$ cat src/rtl/clk_rst_pkg.sv
// Shared FSM state encoding and counter sizing helper for the clock/reset sequencer.
package clk_rst_pkg;

    typedef enum logic [1:0] {
        ST_HOLD  = 2'd0,
        ST_STAGE = 2'd1,
        ST_RUN   = 2'd2,
        ST_DONE  = 2'd3
    } state_t;

    // Bits needed to count from 0 up to and including max_count.
    function automatic int unsigned cnt_width(input int unsigned max_count);
        return (max_count < 2) ? 1 : $clog2(max_count + 1);
    endfunction

endpackage

$ cat src/rtl/clk_en_divider.sv
// Per-channel clock-enable divider: one-cycle tick every max(div,1) unpaused cycles.
module clk_en_divider #(
    parameter int unsigned DIV_W = 8
) (
    input  logic             clk,
    input  logic             reset,
    input  logic             clr,
    input  logic             hold,
    input  logic [DIV_W-1:0] div,
    output logic             tick
);

    logic [DIV_W-1:0] cnt;
    logic [DIV_W-1:0] last;

    // >= rather than == so that shrinking div mid-period fires at once instead of wrapping.
    always_comb begin
        last = (div == '0) ? '0 : div - DIV_W'(1);
    end

    always_ff @(posedge clk) begin
        if (reset || clr) begin
            cnt  <= '0;
            tick <= 1'b0;
        end else if (hold) begin
            tick <= 1'b0;
        end else if (cnt >= last) begin
            cnt  <= '0;
            tick <= 1'b1;
        end else begin
            cnt  <= cnt + DIV_W'(1);
            tick <= 1'b0;
        end
    end

endmodule

$ cat src/rtl/clk_rst_sequencer.sv
// Staged per-domain reset release, per-domain clock-enable ticks and a run-time watchdog.
module clk_rst_sequencer
    import clk_rst_pkg::*;
#(
    parameter int unsigned N_CH        = 2,
    parameter int unsigned DIV_W       = 8,
    parameter int unsigned HOLD_CYCLES = 5,
    parameter int unsigned STAGE_GAP   = 4,
    parameter int unsigned TIMEOUT     = 1000,
    parameter int unsigned CNT_W       = 32
) (
    input  logic                  clk,
    input  logic                  reset,
    input  logic [N_CH*DIV_W-1:0] div_i,
    input  logic                  pause_i,
    output logic [N_CH-1:0]       ch_rst_o,
    output logic [N_CH-1:0]       ch_tick_o,
    output logic                  timeout_o,
    output logic [1:0]            state_o
);

    localparam int unsigned WD_W = cnt_width(TIMEOUT);

    state_t           state;
    logic [CNT_W-1:0] hold_cnt;
    logic [CNT_W-1:0] stage_cnt;
    logic [CNT_W-1:0] stage_nxt;
    logic [WD_W-1:0]  wd_cnt;
    logic             wd_expire;
    logic             done_now;

    // Dividers are cleared on the DONE-entry edge too, so no tick leaks into DONE.
    always_comb begin
        stage_nxt = stage_cnt + CNT_W'(1);
        wd_expire = (state == ST_RUN) && (wd_cnt == WD_W'(TIMEOUT - 1));
        done_now  = (state == ST_DONE) || wd_expire;
    end

    always_ff @(posedge clk) begin
        if (reset) begin
            state     <= ST_HOLD;
            hold_cnt  <= '0;
            stage_cnt <= '0;
            wd_cnt    <= '0;
            ch_rst_o  <= '1;
            timeout_o <= 1'b0;
        end else begin
            case (state)
                ST_HOLD: begin
                    if (hold_cnt == CNT_W'(HOLD_CYCLES - 1)) begin
                        ch_rst_o[0] <= 1'b0;
                        state       <= (N_CH == 1) ? ST_RUN : ST_STAGE;
                    end else begin
                        hold_cnt <= hold_cnt + CNT_W'(1);
                    end
                end
                ST_STAGE: begin
                    stage_cnt <= stage_nxt;
                    for (int unsigned k = 1; k < N_CH; k++) begin
                        if (stage_nxt == CNT_W'(k * STAGE_GAP))
                            ch_rst_o[k] <= 1'b0;
                    end
                    if (stage_nxt == CNT_W'((N_CH - 1) * STAGE_GAP))
                        state <= ST_RUN;
                end
                ST_RUN: begin
                    if (wd_expire) begin
                        timeout_o <= 1'b1;
                        state     <= ST_DONE;
                    end else begin
                        wd_cnt <= wd_cnt + WD_W'(1);
                    end
                end
                default: begin
                    timeout_o <= 1'b1;
                    ch_rst_o  <= '0;
                end
            endcase
        end
    end

    assign state_o = state;

    for (genvar k = 0; k < N_CH; k++) begin : g_div
        clk_en_divider #(
            .DIV_W(DIV_W)
        ) u_div (
            .clk   (clk),
            .reset (reset),
            .clr   (ch_rst_o[k] | done_now),
            .hold  (pause_i),
            .div   (div_i[k*DIV_W +: DIV_W]),
            .tick  (ch_tick_o[k])
        );
    end

endmodule

$ cat config.mk
export PLATFORM = asap7
export DESIGN_NAME = clk_rst_sequencer
export DESIGN_NICKNAME = d
export VERILOG_FILES = /design/src/rtl/clk_rst_pkg.sv /design/src/rtl/clk_en_divider.sv /design/src/rtl/clk_rst_sequencer.sv
export SDC_FILE = /design/constraint.sdc
export NUM_CORES = 1
export LEC_CHECK = 0
export ABC_AREA = 0
export BUFFER_PORTS_ARGS = -buffer_cell BUFx2_ASAP7_75t_R
export CORE_UTILIZATION = 35
export CORNER = BC
export DETAILED_ROUTE_END_ITERATION = 8
export PLACE_DENSITY = 0.54
export SYNTH_ARGS = -nofsm -noshare
export SYNTH_HDL_FRONTEND = slang
export SYNTH_HIERARCHICAL = 1
export SYNTH_MINIMUM_KEEP_SIZE = 0
export SYNTH_SLANG_ARGS = --single-unit
$ cat constraint.sdc
# times in ps, capacitances in fF
create_clock -name clk -period 400 [get_ports clk]
set_input_delay 60 -clock clk [delete_from_list [all_inputs] [get_ports clk]]
set_output_delay 60 -clock clk [all_outputs]
set_load 0.5 [all_outputs]
Yosys cells after proc, flatten, opt, wreduce, memory -nomap -nowiden

Index checks and enable logic that the tools add are counted.

Add/sub/neg operators: 7
Order comparisons: 2
Equality and inequality tests: 9
Multiplexer cells: 16
Bitwise operators: 7
Reductions and logical operators: 19

Operator list:

| kind                    | count |
|---|---|
| $add A32 B1 Y32 const B | 2 |
| $eq A32 B3 Y1 const B   | 2 |
| $mux W8                 | 4 |
| $add A8 B1 Y8 const B   | 2 |
| $ge A8 B8 Y1            | 2 |
| $logic_not A8 Y1        | 2 |
| $sub A8 B1 Y8 const B   | 2 |
| $add A10 B1 Y10 const B | 1 |
| $eq A10 B10 Y1 const B  | 1 |
| $reduce_and A2 Y1       | 5 |
| $reduce_or A2 Y1        | 5 |
| $mux W2                 | 3 |
| $ne A2 B2 Y1 const B    | 3 |
| $pmux W1 S2             | 3 |
| $pmux W2 S3             | 1 |
| $mux W1                 | 5 |
| $not A1 Y1              | 5 |
| $eq A2 B2 Y1 const B    | 2 |
| $reduce_and A4 Y1       | 1 |
| $logic_or A1 B1 Y1      | 3 |
| $reduce_bool A3 Y1      | 1 |
| $eq A2 B1 Y1 const B    | 1 |
| $logic_not A2 Y1        | 1 |
| $or A1 B1 Y1            | 2 |
| $logic_and A1 B1 Y1     | 1 |

Flip-flop bits (word level): 97
Word-level logic and storage cells: 71

Depth between registers and ports, before layout

Gate-level depths: netlist (run 1).

Word-level depth: 6
Depth in mapped cells: 10

Hierarchy

The synthesis (run 1) kept the hierarchy.

By module, submodules not included:

| module            | times used | cells each | area an instance (sq um) | seq. area each (sq um) |
|---|---|---|---|---|
| clk_rst_sequencer | 1          | 445        | 59.865                   | 23.036 |
| clk_en_divider    | 2          | 88         | 11.693                   | 2.624 |

Worst setup path after synthesis (run 1)

OpenSTA, ideal clock, no wires.

Kind: reg2reg
Start point: register stage_cnt[2]
End point: register state[1] (netlist: state_o[1])
Setup time: 15.2 ps
Arrival: 276.9 ps
Slack: 107.9 ps
Cell stages (with the launch flop): 10
Buffers on the path: 2
Clock period less this slack: 292.1 ps
Cells stage by stage: DFFHQNx1 OR5x1 BUFx2 OR3x1 BUFx2 OR5x1 XNOR2x2 AND4x1 AND4x1 OA211x2

Longest elaborated chain between the ends: 4

RTL lines:

| item                               | line                    | text |
|---|---|---|
| from (decl)                        | clk_rst_sequencer.sv:26 | `logic [CNT_W-1:0] stage_cnt;` |
| from (signal assigned)             | clk_rst_sequencer.sv:58 | `stage_cnt <= stage_nxt;` |
| $add A32 B1 Y32                    | clk_rst_sequencer.sv:34 | `stage_nxt = stage_cnt + CNT_W'(1);` |
| $eq A32 B3 Y1                      | clk_rst_sequencer.sv:63 | `if (stage_nxt == CNT_W'((N_CH - 1) * STAGE_GAP))` |
| $ne A2 B2 Y1 (no source line)      | n/a                     |  |
| $reduce_and A4 Y1 (no source line) | n/a                     |  |
| to (signal assigned)               | clk_rst_sequencer.sv:52 | `state <= (N_CH == 1) ? ST_RUN : ST_STAGE;` |
| to (decl)                          | clk_rst_sequencer.sv:24 | `state_t state;` |

Every way passes these cells.
A chain may end at the register's enable or synchronous reset.

Worst setup path in the final report (run 1)

Start point: register state[1] (netlist: state_o[1])
End point: register hold_cnt[24]

Longest elaborated chain between the ends: 2

RTL lines:

| item                               | line                    | text |
|---|---|---|
| $logic_not A2 Y1                   | clk_rst_sequencer.sv:48 | `case (state)` |
| $reduce_and A2 Y1 (no source line) | n/a                     |  |
| to (signal assigned)               | clk_rst_sequencer.sv:54 | `hold_cnt <= hold_cnt + CNT_W'(1);` |
| to (decl)                          | clk_rst_sequencer.sv:25 | `logic [CNT_W-1:0] hold_cnt;` |

Every way passes these cells.

==> results of run 1 <==
-- per-layer routing --
metal	vias to the layer above	wire, µm
M4	16	73
M2	3133	626
M5	0	20
M1	2269	-
M6	0	0
M7	-	0
M3	188	726
-- state kept, by name, indices dropped and copies added (netlist names) --
name,cells
hold_cnt,32
g_div.u_div/cnt,16
state_o,2
wd_cnt,10
ch_rst_o,2
stage_cnt,32
g_div.u_div/tick,2
timeout_o,1
-- metrics by stage --
step	worst slack, ps	util [%]	cells	total power [mW]	hold WS [ps]
after global placement	78.4	36.8	728	0.671	35.0
after floorplan	108	-	621	0.648	34.2
after CTS	78.3	37.6	743	0.875	35.5
final	76.0	37.6	743	0.868	35.4
after detailed placement	75.5	36.8	728	0.672	35.4
after global routing	65.9	37.6	743	0.897	37.0
-- cells by family (layout without fill, tap and decap cells) --
group / after synthesis / after routing
adder cells (fa/ha/maj): 2 / 2
flip-flops: 97 / 97
AO/OA/AOI/OAI: 136 / 136
XOR/XNOR: 45 / 45
buffers and inverters: 67 / 77
AND/OR/NAND/NOR: 274 / 274
-- final timing paths --
| check | startpoint | endpoint | slack [ps] | depth (start not counted) |
|---|---|---|---|---|
| max | state_o[1] | hold_cnt[24] | 76 | 7 |
| min | ch_rst_o[0] | ch_rst_o[0] | 35 | 1 |
| max reg2reg | state_o[1] | hold_cnt[24] | 76 | 7 |
| min reg2reg | ch_rst_o[0] | ch_rst_o[0] | 35 | 1 |
-- power groups by stage --
stage	Combinational, mW	Sequential [mW]	Clock, mW
detailed placement	0.206	0.466	0
global placement	0.205	0.466	0
floorplan	0.191	0.457	0
finish	0.205	0.451	0.212
CTS	0.206	0.451	0.218
global route	0.215	0.453	0.228
-- worst max-delay path, cell delays in order, from the launching register on --
cell,delay (ps)
DFFHQNx1,60
INVx2,25
OR5x1,53
OR5x1,57
OR4x1,44
OR5x1,42
OR2x2,22
AOI21x1,9
-- cell usage in the layout (no fill, tap or decap), drive strengths merged --
master / n
BUF: 39
OR2: 22
OR3: 52
AND2: 32
OA22: 3
INV: 38
AND5: 6
AOI21: 2
NOR2: 21
OR5: 15
XNOR2: 22
OA21: 26
AO21: 18
NOR3: 9
AND4: 14
AOI221: 3
OA31: 6
AO22: 2
OAI22: 2
AOI211: 6
XOR2: 23
NAND2: 32
OAI21: 31
OA221: 2
OR4: 26
OA211: 23
AO32: 2
AOI22: 3
AO31: 1
DFFHQN: 97
AO221: 6
MAJ: 2
AND3: 45
-- synth_stat cells, types with 23 or more instances --
master and number:
DFFHQNx1 97, AND3x1 44, OR3x1 44, INVx1 33
AND2x2 32, NAND2x1 32, OAI21x1 31, OA21x2 26
OR4x1 26, OA211x2 23, XOR2x2 23
-- area by class of cell --
type / count / area, µm² / area share, %
Clock buffer: 12 / 1.34 / 1.54
Clock inverter: 3 / 0.292 / 0.334
Inverter: 35 / 1.62 / 1.85
Multi-Input combinational cell: 457 / 50.6 / 57.9
Sequential cell: 97 / 28.3 / 32.4
Tap cell: 112 / 3.27 / 3.74
Timing Repair Buffer: 27 / 2.00 / 2.29
==> impl_metrics.yaml, run 1 <==
cts:
  cts_tree: "built"
  cts_made_buffers: 9
  clockBufferDepth: 2
  clock_latency_ps: 49
  cts_hold_repair.buffers: 0
  path_clk_slew_ps: 21
  cts_resized: 0
  cts.sinks: 97
  cts_setup_buffers: 0
  htreeDepth: 3
  cts_root_buffer: "BUFx4"
sta:
  tns_ps: 0
  worst_clock_skew_ps: 3.66
  slew_violations: 0
  layout_min_cycle_time_ps: 324
  hold_viol_final: 0
  rsz0062_at_grt: "no"
  finalSetupViolCount: 0
  slew-limit-headroom_pct: 47.5
  tightest_slew_ps: 168
  fin_crit_sh_pct: 81.0
  fmax_mhz: 3090
synthesis:
  synth_comb_area_leader: "simple AND/OR/NAND/NOR gates"
  synth-simple-area-share_pct: 31.3
  ys_seq_area_share_pct: 34.0
  syn-num-nets: 640
  syn_inst: 621
  synth_warnings: 34
  synth_compound_area_share_pct: 20.4
  synthArstFlopShare_pct: 0
  netlist_top_cells_area: "DFFHQNx1 (34%), AND3x1 (4.6%), OR3x1 (4.6%)"
  synth.top_cell.area_share_pct: 34.0
  synthFlopType: "DFFHQNx1"
  ys_seq_elements: 97
  synth.avg_cell_area_um2: 0.134
  syn_area_um2: 83.3
  synth.distinct_cells: 43
  synth_fa_ha_area_share_pct: 0.315
  synth_xor_area_share_pct: 8.67
  yosysTopAreaCell: "DFFHQNx1"
drt:
  antenna_left: 0
  drt_wl_total_mm: 1.45
  vias_per_cell: 7.55
  drtPass1Iterations: 4
  drc: 0
  wl_per_cell_um: 1.95
  num_vias: 5606
  dr.first_iter.drc_count: 114
power:
  clockPowerShare_pct: 24.5
  combPwrFrac_pct: 23.6
  sw_frac_of_total_pct: 30.6
  cell_internal_pwr_mw: 0.603
  pwr_density_cell_nw_per_um2: 9940
  vdd_drop_max_mv: 2.71
  power_switching_mw: 0.265
  p_leak_nw: 54.8
  pwr-share-seq_pct: 51.9
floorplanning:
  ios: 26
  placementRows: 56
  die_height_um: 17.4
  coreArea_um2: 233
  fp.dieW_um: 17.4
  initial_core_util_pct: 35.8
  dieArea_um2: 304
grt:
  gr-usage-m2_pct: 13.7
  grt_pass1_wl_mm: 2.39
  m3_usage_pct: 11.9
  grtUsageTotal_pct: 5.86
  top_usage_layer: "M2"
  grt_pass1_vias: 5168
  grt_max_degree: 47
  use_m4_pct: 1.21
  grt_remaining_overflow: 0
final_layout:
  areaGrowthSynthToFinish_pct: 4.96
  fin_nets: 646
  drive_gt1_share_pct: 34.7
  final_area_um2: 87.4
  diodes: 0
  fill_cells: 1104
worst_setup_path:
  start_kind: "flip-flop"
  path_max_fanout: 11
  crit_arrival_ps: 365
  worstSetupEndpointType: "flip-flop"
  crit_type: "reg -> reg"
  crit_required_ps: 441
placement:
  gp_congestion: 0.528
  dpl.hpwl_mm: 1.05
  io_buffers: 25
  dpl_cell_area_um2: 85.7
run_status:
  status: "complete, no violations"
min_path:
  hold_path_class: "reg -> reg"
job:
  drv_cap: 0
Power figures use the tool's default switching activity.
==> inputs of run 2 (changes only) <==
==> constraint.sdc (replaced) <==
# times in ps, capacitances in fF
create_clock -name clk -period 320 [get_ports clk]
set_input_delay 48 -clock clk [delete_from_list [all_inputs] [get_ports clk]]
set_output_delay 48 -clock clk [all_outputs]
set_load 0.5 [all_outputs]
==> run 2 against run 1 <==
Global-route usage fell by 0.057 points. Worst setup slack got worse by 37 ps. Cell area rose by 1.5%. Critical endpoint is now state_o[1].
==> impl_metrics.yaml, run 2 (synthesized netlist as in run 1, its figures left out) <==
run_status:
  status: "complete, no violations"
final_layout:
  areaGrowthSynthToFinish_pct: 6.53
  postLayoutCoreUtil_pct: 38.1
  layout_commonest_cell: "DFFHQNx1"
  final_cell_mix: "DFFHQNx1 (97), OR3x1 (44), AND3x1 (44)"
  fill_cells: 1101
  final_area_um2: 88.7
  reg_top3: "hold_cnt (32), stage_cnt (32), g_div.u_div/cnt (16)"
  seq_area_um2: 28.3
  fin_cells: 755
  diodes: 0
  fin_nets: 657
  multi_input_area_um2: 50.6
  drive_gt1_share_pct: 35.9
floorplanning:
  initial_core_util_pct: 35.8
  coreArea_um2: 233
  fp.dieW_um: 17.4
  placementRows: 56
  die_height_um: 17.4
  ios: 26
  dieArea_um2: 304
placement:
  dpl.hpwl_mm: 1.05
  dpl_cell_area_um2: 86.8
  post-place-ws_ps: 38.8
  io_buffers: 25
  dp.cells: 739
  gp_congestion: 0.550
cts:
  cts_hold_repair.buffers: 0
  cts_root_buffer: "BUFx4"
  cts_made_buffers: 9
  cts.sinks: 97
  clock_latency_ps: 50
  clockBufferDepth: 2
  cts_tree: "built"
  cts_setup_buffers: 0
  htreeDepth: 3
  path_clk_slew_ps: 23
  cts_resized: 0
grt:
  grt_remaining_overflow: 0
  grt_pass1_wl_mm: 2.38
  grtUsageTotal_pct: 5.80
  grt_pass1_vias: 5221
  grt_max_degree: 30
worst_setup_path:
  critPathSlowestCell: "DFFHQNx1"
  critPathTopFamily: "simple AND/OR/NAND/NOR gates"
  start_kind: "flip-flop"
  crit_required_ps: 362
  worstSetupEndpointType: "flip-flop"
  crit_buf_inv: 0
  path_max_fanout: 7
  max_stage_delay_ps: 52
  crit_type: "reg -> reg"
  path_cells: "OR4x1, OR4x1, OR3x1, XNOR2x2, AND4x1, AND4x1, OA211x2"
  crit_arrival_ps: 323
sta:
  hold_viol_final: 0
  worst_slack_ps: 38.5
  layout_min_cycle_time_ps: 282
  slew_violations: 0
  fin_crit_sh_pct: 88.0
  tns_ps: 0
  slew-limit-headroom_pct: 55.2
  holdWs_ps: 25.5
  tightest_slew_ps: 143
  fmax_mhz: 3550
  rsz0062_at_grt: "no"
  finalSetupViolCount: 0
  worst_clock_skew_ps: 3.73
drt:
  dr.first_iter.drc_count: 104
  antenna_left: 0
  drc: 0
  wl_per_cell_um: 1.94
  drt_wl_total_mm: 1.46
  vias_per_cell: 7.41
  drtPass1Iterations: 4
  num_vias: 5594
power:
  p_total_mw: 1.12
  vdd_drop_max_mv: 3.43
  pwr_density_cell_nw_per_um2: 12600
  p_leak_nw: 56.8
min_path:
  hold_path_class: "in -> reg"
job:
  drv_cap: 0
[run 2: final timing paths]
path	from	slack (ps)	cells after the start	to
setup / recovery	stage_cnt[17]	38	7	state_o[1]
hold / removal	reset	26	2	stage_cnt[8]
setup reg to reg	stage_cnt[17]	38	7	state_o[1]
hold reg to reg	ch_rst_o[0]	36	1	ch_rst_o[0]
[run 2: per-layer routing]
layer / track usage (%) / vias up / routed length (µm)
M2: 13.9 / 3144 / 643
M1: - / 2292 / -
M6: 0 / 0 / 0
M3: 11.5 / 142 / 723
M7: 0 / - / 0
M5: 1.66 / 0 / 24
M4: 1.15 / 16 / 69
[run 2: cell type report]
type | count | share of cell area (%)
clock buffer | 14 | 1.96
clock inverter | 2 | 0.214
inverter | 35 | 1.82
multi-input combinational | 457 | 57.0
sequential | 97 | 31.9
tap | 112 | 3.68
timing repair buffer | 38 | 3.40
[run 2: power by group]
group          switching (mW)  total [mW]  internal (mW)
logic                   0.130       0.264          0.134
clock network           0.158       0.295          0.137
registers              0.0446       0.561          0.516
total                   0.333        1.12          0.787
==> inputs of run 3 (changes only) <==
--- a/config.mk
+++ b/config.mk
@@ -6,11 +6,12 @@
 export NUM_CORES = 1
 export LEC_CHECK = 0
 export ABC_AREA = 0
-export BUFFER_PORTS_ARGS = -buffer_cell BUFx2_ASAP7_75t_R
-export CORE_UTILIZATION = 35
+export BUFFER_PORTS_ARGS = -buffer_cell BUFx4_ASAP7_75t_R
+export CORE_ASPECT_RATIO = 1.25
+export CORE_UTILIZATION = 45
 export CORNER = BC
 export DETAILED_ROUTE_END_ITERATION = 8
-export PLACE_DENSITY = 0.54
+export PLACE_DENSITY = 0.65
 export SYNTH_ARGS = -nofsm -noshare
 export SYNTH_HDL_FRONTEND = slang
 export SYNTH_HIERARCHICAL = 1
==> run 3 against run 2 <==
Critical path depth rose by 1. Global-route usage grew 1.6 points. Power is 1.6% higher. Wire length down 2.1%. Worst setup slack worse by 17 ps. Critical endpoint unchanged. Clock power increased by 4%. Sequential cell count did not move. Register-to-register slack worse by 17 ps.
==> impl_metrics.yaml, run 3 (synthesized netlist as in run 1, its figures left out) <==
sta:
  slew_violations: 0
  worst_clock_skew_ps: 4.04
  hold_viol_final: 0
  fin_crit_sh_pct: 93.2
  tns_ps: 0
  rsz0062_at_grt: "no"
  slew-limit-headroom_pct: 55.8
  worst_slack_ps: 21.8
  finalSetupViolCount: 0
  fmax_mhz: 3350
  tightest_slew_ps: 141
  layout_min_cycle_time_ps: 298
worst_setup_path:
  path_max_fanout: 11
  crit_type: "reg -> reg"
  start_kind: "flip-flop"
  crit_required_ps: 365
  worstSetupEndpointType: "flip-flop"
  crit_arrival_ps: 343
drt:
  antenna_left: 0
  vias_per_cell: 7.42
  num_vias: 5595
  drc: 0
  wl_per_cell_um: 1.90
  drtPass1Iterations: 4
  drt_wl_total_mm: 1.43
  dr.first_iter.drc_count: 131
run_status:
  status: "complete, no violations"
cts:
  cts.sinks: 97
  htreeDepth: 3
  path_clk_slew_ps: 22
  cts_setup_buffers: 0
  cts_hold_repair.buffers: 0
  cts_resized: 0
  cts_tree: "built"
  clock_latency_ps: 51
  cts_made_buffers: 9
  cts_root_buffer: "BUFx4"
  clockBufferDepth: 2
power:
  vdd_drop_max_mv: 3.22
  p_leak_nw: 57.6
  p_total_mw: 1.14
  pwr_density_cell_nw_per_um2: 12700
floorplanning:
  fp.dieW_um: 14.2
  dieArea_um2: 244
  coreArea_um2: 183
  placementRows: 56
  initial_core_util_pct: 45.5
  ios: 26
  die_height_um: 17.2
grt:
  grtUsageTotal_pct: 7.39
  grt_pass1_vias: 5463
  grt_pass1_wl_mm: 2.41
  grt_max_degree: 36
  grt_remaining_overflow: 0
placement:
  io_buffers: 25
  gp_congestion: 0.540
  dpl.hpwl_mm: 1.08
  post-place-ws_ps: 20.8
final_layout:
  layout_commonest_cell: "DFFHQNx1"
  drive_gt1_share_pct: 35.8
  reg_top3: "hold_cnt (32), stage_cnt (32), g_div.u_div/cnt (16)"
  fin_nets: 656
  diodes: 0
  areaGrowthSynthToFinish_pct: 7.67
  fill_cells: 915
  final_cell_mix: "DFFHQNx1 (97), OR3x1 (44), AND3x1 (44)"
job:
  drv_cap: 0
min_path:
  hold_path_class: "in -> reg"
-- run 3: changes by cell type in the layout (fill, tap and decap cells not counted), sizes merged --
cell     previous run  this run
CKINVDC             0         1
BUF                52        50
-- run 3: routing by layer --
| metal | up-vias | share of wire [%] | wire (µm) | GRT usage [%] |
|---|---|---|---|---|
| M1 | 2290 | - | - | - |
| M2 | 3092 | 39 | 554 | 15.4 |
| M7 | - | 0 | 0 | 0 |
| M6 | 0 | 0 | 0 | 0 |
| M3 | 190 | 54 | 768 | 16.4 |
| M5 | 0 | 1.7 | 25 | 2.00 |
| M4 | 23 | 5.8 | 83 | 1.83 |
-- run 3: area by class of cell --
class	instances	area [µm²]	area share [%]
clock buffer	13	1.71	1.90
clock inverter	3	0.525	0.586
inverter	35	1.62	1.81
multi-input combinational	457	50.6	56.4
sequential	97	28.3	31.6
tap	112	3.27	3.64
timing repair buffer	37	3.66	4.08
-- run 3: stage by stage --
step           util [%]  hold slack (ps)  std cells  cell area (µm²)
2_1_floorplan         -             34.2        621             83.3
3_3_place_gp       47.8             35.2        738             87.4
3_5_place_dp       47.8             35.7        738             87.4
4_1_cts            49.0             18.2        754             89.6
5_1_grt            49.0             18.2        754             89.6
6_report           49.0             20.1        754             89.6
-- run 3: worst paths after layout --
path | start | slack [ps] | depth (start not counted) | to
worst min register to register | ch_rst_o[0] | 36 | 1 | ch_rst_o[0]
worst max-delay path | stage_cnt[2] | 22 | 8 | state_o[1]
worst min-delay path | reset | 20 | 2 | stage_cnt[9]
worst max register to register | stage_cnt[2] | 22 | 8 | state_o[1]
-- run 3: critical path: stages, from the launching register on --
cell,delay [ps]
DFFHQNx1,50
OR5x1,60
OR3x1,39
BUFx3,25
NOR3x1,12
OA21x2,20
AND5x1,31
AND4x1,30
OA211x2,23
-- run 3: power breakdown --
| group | internal [mW] | switching (mW) |
|---|---|---|
| clock | 0.140 | 0.168 |
| sequential | 0.516 | 0.0481 |
| combinational | 0.138 | 0.128 |
| total | 0.793 | 0.344 |
